===== src/rtl/fetch_ctrl.sv =====
// Instruction-fetch sequencer: owns the PC, drives the instruction BRAM address,
// strobes f_valid once read data is valid, and advances on back-end retire events.
module fetch_ctrl #(
  parameter int                 ADDR_W   = 14,
  parameter logic [ADDR_W-1:0]  RESET_PC = '0
) (
  input  logic              clk,
  input  logic              rstn,
  input  logic              start,
  input  logic              halt,
  input  logic              write_finish,
  input  logic              store_finish,
  input  logic              jump_finish,
  input  logic [ADDR_W-1:0] jump_target,
  input  logic              uart_send_valid,
  output logic [ADDR_W-1:0] imem_addr,
  output logic              f_valid,
  output logic [ADDR_W-1:0] pc,
  output logic              busy,
  output logic              halted,
  output logic [31:0]       instret,
  output logic              err
);

  typedef enum logic [2:0] {
    S_IDLE,
    S_ADDR,
    S_ISSUE,
    S_WAIT,
    S_HALTED
  } state_t;

  localparam logic [ADDR_W-1:0] PC_STEP = {{(ADDR_W-1){1'b0}}, 1'b1};

  state_t            state, next_state;
  logic [ADDR_W-1:0] next_pc;
  logic              retire;
  logic              accept;

  // Simultaneous finish pulses collapse into a single retire.
  assign retire = write_finish | store_finish | jump_finish | uart_send_valid;

  // NOTE: every output of this block gets a default first, so no path leaves a
  // value unassigned and no latch is inferred.
  always_comb begin
    next_state = state;
    next_pc    = pc;
    accept     = 1'b0;
    unique case (state)
      S_IDLE:   if (start) next_state = S_ADDR;
      S_ADDR:   next_state = S_ISSUE;
      S_ISSUE:  next_state = S_WAIT;
      S_WAIT: begin
        if (retire) begin
          accept     = 1'b1;
          next_pc    = jump_finish ? jump_target : pc + PC_STEP;
          next_state = halt ? S_HALTED : S_ADDR;
        end
      end
      S_HALTED: next_state = S_HALTED;
      default:  next_state = S_IDLE;
    endcase
  end

  // Outputs are registered from next_state so they line up with the state they
  // describe, with no combinational path from inputs to outputs.
  // NOTE: sequential state uses non-blocking assignments so every register
  // samples pre-edge values regardless of statement order.
  always_ff @(posedge clk or negedge rstn) begin
    if (!rstn) begin
      state     <= S_IDLE;
      pc        <= RESET_PC;
      imem_addr <= RESET_PC;
      f_valid   <= 1'b0;
      busy      <= 1'b0;
      halted    <= 1'b0;
      instret   <= '0;
      err       <= 1'b0;
    end else begin
      state     <= next_state;
      pc        <= next_pc;
      imem_addr <= next_pc;
      f_valid   <= (next_state == S_ISSUE);
      busy      <= (next_state == S_ADDR) || (next_state == S_ISSUE) ||
                   (next_state == S_WAIT);
      halted    <= (next_state == S_HALTED);
      if (accept) instret <= instret + 32'd1;
      if (retire && state != S_WAIT) err <= 1'b1;
    end
  end

endmodule


===== config.mk =====
export PLATFORM = asap7
export DESIGN_NAME = fetch_ctrl
export DESIGN_NICKNAME = d
export VERILOG_FILES = /design/src/rtl/fetch_ctrl.sv
export SDC_FILE = /design/constraint.sdc
export NUM_CORES = 1
export LEC_CHECK = 0
export BUFFER_PORTS_ARGS = -buffer_cell BUFx2_ASAP7_75t_R
export CORE_UTILIZATION = 45
export CORNER = BC
export CTS_BUF_LIST = BUFx2_ASAP7_75t_R
export CTS_CLUSTER_DIAMETER = 10
export DETAILED_ROUTE_END_ITERATION = 8
export PLACE_DENSITY = 0.71
export SYNTH_ARGS = -nofsm -noshare
export SYNTH_HDL_FRONTEND = slang
export SYNTH_SLANG_ARGS = --single-unit

===== constraint.sdc =====
# times in ps, capacitances in fF
create_clock -name clk -period 260 [get_ports clk]
set_clock_uncertainty 10 [all_clocks]
set_input_delay 13 -clock clk [delete_from_list [all_inputs] [get_ports clk]]
set_output_delay 13 -clock clk [all_outputs]
set_load 1 [all_outputs]

==> results of run 1 <==
==> registers in the layout, indices dropped and copies added (netlist names) <==
signal   flops
halted       1
pc          14
f_valid      1
busy         1
err          1
state        2
instret     32
==> what timing repair did <==
item	CTS	global route
endpoints found under the hold margin	70	0
hold buffers	36	0
setup buffers	0	0
==> layer usage <==
layer	track usage [%]	share of wire (%)	vias to the layer above
M3	16.2	50	206
M2	15.5	34	1703
M1	-	-	1209
M6	0	0	0
M7	0	0	-
M5	2.05	4.0	0
M4	3.46	12	45
==> final cells by class <==
cell class	instances	area share, %
Clock inverter	2	0.242
Timing Repair Buffer	124	16.8
Clock buffer	6	0.807
Tap cell	70	3.77
Multi-Input combinational cell	161	33.3
Tie cell	52	4.20
Inverter	56	4.52
Sequential cell	52	36.4
==> logic make-up after synthesis <==
logic type	share of synthesized area, %
compound gates	12.6
simple gates	18.7
buf+inv	10.0
flops	46.9
xor+xnor	11.7
other cells	0.104
==> power by group through the flow <==
stage | sequential [mW] | combinational (mW) | clock, mW
finish | 0.416 | 0.481 | 0.129
floorplan | 0.404 | 0.364 | 0
global placement | 0.421 | 0.463 | 0
detailed placement | 0.423 | 0.467 | 0
CTS | 0.416 | 0.486 | 0.132
global route | 0.422 | 0.509 | 0.139
==> worst max-delay path by stage <==
| stage | end | slack, ps |
|---|---|---|
| finish | instret[29]$_DFFE_PN0P_ | 20 |
| global route | instret[23]$_DFFE_PN0P_ | 14 |
| CTS | instret[23]$_DFFE_PN0P_ | 20 |
| detailed placement | instret[23]$_DFFE_PN0P_ | 27 |
| global placement | instret[29]$_DFFE_PN0P_ | 28 |
| floorplan | instret[24]$_DFFE_PN0P_ | 30 |
==> layout by cell type, fill, tap and decap left out, drive strengths merged <==
master,n
NAND3,1
OR5,10
OAI21,5
XNOR2,30
AO22,7
AO21,26
AOI22,2
AOI21,5
OA211,1
AND2,2
AO32,1
AND3,6
OR4,16
OR2,7
INV,58
NOR2,6
TIEHI,52
OA21,4
DFFASRHQN,52
NAND2,7
BUF,130
OR3,25
==> worst max-delay path: stages (launching register included) <==
cell and delay (ps):
DFFASRHQNx1 52, OR4x1 34, OR4x2 40, OR3x1 39
OR5x1 40, XNOR2x1 10
==> impl_metrics.toml, run 1 <==
[finish]
layout-drive-gt1-share_pct = 38.4
design_area_um2 = 54.2
nets = 474
n_antenna_cell = 0
seq_area_um2 = 19.7
area_growth_pct = 29.0
fin_cells = 523
multi_input_area_um2 = 18.1
fillers = 521
fin_util_pct = 59.6

[power_and_ir_drop]
p_leak_nw = 26.4
p_sw_share_pct = 39.5
p_int_uw = 621
total_switching_power_uw = 405
power_density_nw_per_um2 = 18900
p_comb_share_pct = 46.9
clockPowerShare_pct = 12.6
finalPower_mw = 1.03
seqPwrFrac_pct = 40.5
irDropWorstVdd_mv = 4.77

[sta]
setup_slack_ps = 19.5
fin_tns_setup_ps = 0
final-setup-viol-count = 0
max_freq_mhz = 4160
finalCritPeriodShare_pct = 92.5
slew_violations = 0
fin_crit_ps = 240
tightest_slew_ps = 166
hold_slack_ps = 2.62
hold_viol = 0
rsz0062_at_grt = "false"
max_slew_margin_pct = 48.0

[route]
route.m4.wl_um = 100
drt-m2-wl_um = 281
first_pass_iters = 2
drt-wirelength-per-cell_um = 1.59
first_iter_violations = 86
via_per_inst = 6.05
vias = 3163
drcViolationCount = 0
routed_wl_um = 834
dr_wl_m3_um = 418
drtAntennaViolNets = 0

[critical_path]
end_kind = "flip-flop"
timing.rr.start = "instret[1]$_DFFE_PN0P_"
cp_data_required_time_ps = 278
rr_worst_depth = 5
startpoint = "instret[1]$_DFFE_PN0P_"
cp-start-kind = "flip-flop"
regToRegSetupSlack_ps = 20
arrival_ps = 259
crit_type = "reg -> reg"
cp_max_fo = 9
timing.rr.end = "instret[29]$_DFFE_PN0P_"

[logic_synthesis]
async_flop_share_pct = 100
yosysSeqAreaShare_pct = 46.9
synth_top_cell_by_area = "DFFASRHQNx1"
synth-seq-cells = 52
synthCells = 293
ys_types = 26
synth_common_cells = "56 x INVx1, 52 x DFFASRHQNx1, 26 x AO21x1"
syn_area_per_cell_um2 = 0.143
synthTopCellsByArea = "DFFASRHQNx1 47%, XNOR2x2 8.8%, INVx1 5.8%"
ys.flop_type = "DFFASRHQNx1"
ys_warn_count = 1
synth_top_area_share_pct = 46.9
yosysMostFrequentCell = "INVx1"
syn_area_um2 = 42.0

[clocking]
cts_max_level = 2
clk_path_buf_depth = 2
cts_tree = "done"
cts_root_buf = "BUFx2"
path_clk_slew_ps = 33
numCtsBuffers = 5
ctsResizeCount = 0
clk_latency_ps = 43
cts.sinks = 52

[global_routing]
globalRouteTotalUtil_pct = 7.62
grt_pass1_vias = 3088
grt_overflow = 0
grt_pass1_wl_um = 1380
grt_max_degree = 53

[floorplanning]
coreArea_um2 = 90.8
die-area_um2 = 136
die_w_um = 11.7
ioPinCount = 86
num_rows = 35
die_y_um = 11.7
start_util_pct = 46.2

[placed_design]
dp_slack_ps = 26.9
dp_cells = 479
portBuffers = 85
gp_congestion = 0.570
dp_hpwl_um = 618
dpl_cell_area_um2 = 51.0

[run_status]
outcome = "finished clean"

[job]
max_cap_viol_count = 0

[min_path]
hp-class = "in -> async"
Power figures use the tool's default switching activity.
==> run 2, diff against run 1 <==
--- a/config.mk
+++ b/config.mk
@@ -6,12 +6,14 @@
 export NUM_CORES = 1
 export LEC_CHECK = 0
 export BUFFER_PORTS_ARGS = -buffer_cell BUFx2_ASAP7_75t_R
-export CORE_UTILIZATION = 45
+export CELL_PAD_IN_SITES_DETAIL_PLACEMENT = 0
+export CELL_PAD_IN_SITES_GLOBAL_PLACEMENT = 2
+export CORE_UTILIZATION = 36
 export CORNER = BC
 export CTS_BUF_LIST = BUFx2_ASAP7_75t_R
 export CTS_CLUSTER_DIAMETER = 10
 export DETAILED_ROUTE_END_ITERATION = 8
-export PLACE_DENSITY = 0.71
+export PLACE_DENSITY_LB_ADDON = 0.1
 export SYNTH_ARGS = -nofsm -noshare
 export SYNTH_HDL_FRONTEND = slang
 export SYNTH_SLANG_ARGS = --single-unit
==> constraint.sdc (replaced) <==
# times in ps, capacitances in fF
create_clock -name clk -period 230 [get_ports clk]
set_clock_uncertainty 10 [all_clocks]
set_input_delay 11.5 -clock clk [delete_from_list [all_inputs] [get_ports clk]]
set_output_delay 11.5 -clock clk [all_outputs]
set_load 1 [all_outputs]
==> impl_metrics.toml, run 2 (same netlist as run 1, synthesis figures left out) <==
[critical_path]
timing.rr.start = "instret[3]$_DFFE_PN0P_"
cp_num_buf_inv = 0
cpPeakStageDelay_ps = 49
startpoint = "instret[3]$_DFFE_PN0P_"
cpLargestDelayFamily = "simple AND/OR/NAND/NOR gates"
end_kind = "flip-flop"
arrival_ps = 247
cp_slowest_cell = "DFFASRHQNx1"
cp_data_required_time_ps = 252
cp-start-kind = "flip-flop"
worstPathCellList = "OR4x1, OR4x2, OR3x2, OR5x1, XNOR2x2"
crit_type = "reg -> reg"
cp_max_fo = 5

[job]
max_cap_viol_count = 0

[clocking]
path_clk_slew_ps = 38
cts_max_level = 2
cts.sinks = 52
numCtsBuffers = 5
clk_path_buf_depth = 2
cts_root_buf = "BUFx2"
cts_tree = "done"
clk_latency_ps = 45

[sta]
slew_violations = 0
hold_viol = 0
fin_tns_setup_ps = 0
hold_slack_ps = 1.89
max_freq_mhz = 4450
max_slew_margin_pct = 43.7
finalCritPeriodShare_pct = 97.7
rsz0062_at_grt = "false"
final-setup-viol-count = 0
fin_crit_ps = 225
tightest_slew_ps = 180

[floorplanning]
start_util_pct = 37.1
die_w_um = 12.8
num_rows = 39
ioPinCount = 86
die-area_um2 = 164
coreArea_um2 = 113
die_y_um = 12.8

[global_routing]
grt_overflow = 0
globalRouteTotalUtil_pct = 6.94
grt_pass1_wl_um = 1490
grt_max_degree = 53
grt_pass1_vias = 3199

[min_path]
hold_start = "jump_target[1]"
hp-class = "in -> reg"

[route]
first_pass_iters = 3
vias = 3286
routed_wl_um = 904
drtAntennaViolNets = 0
drt-wirelength-per-cell_um = 1.61
via_per_inst = 5.84
first_iter_violations = 49
drcViolationCount = 0

[finish]
layout-drive-gt1-share_pct = 43.1
largest_register_ffs = 32
area_growth_pct = 36.3
nets = 506
final_common_cell = "BUFx2"
top_register = "instret"
largestRegisters = "instret (32), pc (14), state (2)"
fillers = 643
n_antenna_cell = 0
layout_common_cells = "136 x BUFx2, 56 x INVx1, 52 x DFFASRHQNx1, 52 x TIEHIx1, 26 x AO21x1"

[power_and_ir_drop]
power_density_nw_per_um2 = 21700
irDropWorstVdd_mv = 5.82
p_leak_nw = 29.4

[placed_design]
portBuffers = 85
gp_congestion = 0.518
dp_hpwl_um = 670

[run_status]
outcome = "finished clean"
-- run 2: changes by cell type in the layout (fill, tap and decap cells not counted), sizes merged --
| cell | delta |
|---|---|
| BUF | +31 |
| INV | +1 |
-- run 2: layer usage --
layer  global-route usage, %  wire (µm)  vias to the layer above
M5                      2.18         33                        0
M1                         -          -                     1278
M7                         0          0                        -
M4                      2.31         70                       50
M2                      14.8        340                     1798
M6                         0          0                        0
M3                      14.6        460                      160
-- run 2: worst register-to-register path, stage delays in order, from the launching register on --
cell,delay (ps)
DFFASRHQNx1,49
OR4x1,31
OR4x2,35
OR3x2,31
OR5x1,35
XNOR2x2,21
-- run 2: through the flow --
stage / setup slack, ps / std cells / power, mW / area (µm²) / util, %
final: 5.24 / 563 / 1.24 / 57.3 / 50.6
after global routing: 0.168 / 563 / 1.30 / 57.3 / 50.6
after CTS: 3.73 / 556 / 1.24 / 56.7 / 50.1
after detailed placement: 5.77 / 506 / 1.07 / 53.0 / 46.8
after global placement: 6.63 / 506 / 1.07 / 53.0 / 46.8
after floorplan: 0.337 / 344 / 0.868 / 44.2 / -
-- run 2: report_power, final --
part	switching, mW	internal, mW
registers	0.0673	0.380
clock network	0.119	0.0386
logic	0.301	0.334
total	0.487	0.752
-- run 2: final timing paths --
check | to | slack [ps] | cells past startpoint
max | instret[18]$_DFFE_PN0P_ | 5 | 5
min reg2reg | instret[31]$_DFFE_PN0P_ | 32 | 2
min | pc[1]$_DFFE_PN0P_ | 2 | 5
min in group asynchronous | state[0]$_DFF_PN0_ | 28 | 5
max in group asynchronous | instret[20]$_DFFE_PN0P_ | 140 | 5
max reg2reg | instret[18]$_DFFE_PN0P_ | 5 | 5
-- run 2: repair_timing --
action,4_1_cts,5_1_grt
hold buffers,42,4
resized for setup,1,2
endpoints found under the setup margin,1,4
setup buffers,0,3
cloned,0,0
endpoints found under the hold margin,70,4
pin swaps,0,4
-- run 2: area by class of cell --
class / instances / area [µm²] / share of cell area [%]
Tap cell: 78 / 2.27 / 3.97
Tie cell: 52 / 2.27 / 3.97
Multi-Input combinational cell: 161 / 18.1 / 31.6
Inverter: 56 / 2.45 / 4.28
Sequential cell: 52 / 19.7 / 34.4
Timing Repair Buffer: 156 / 11.9 / 20.7
Clock inverter: 3 / 0.233 / 0.407
Clock buffer: 5 / 0.365 / 0.637
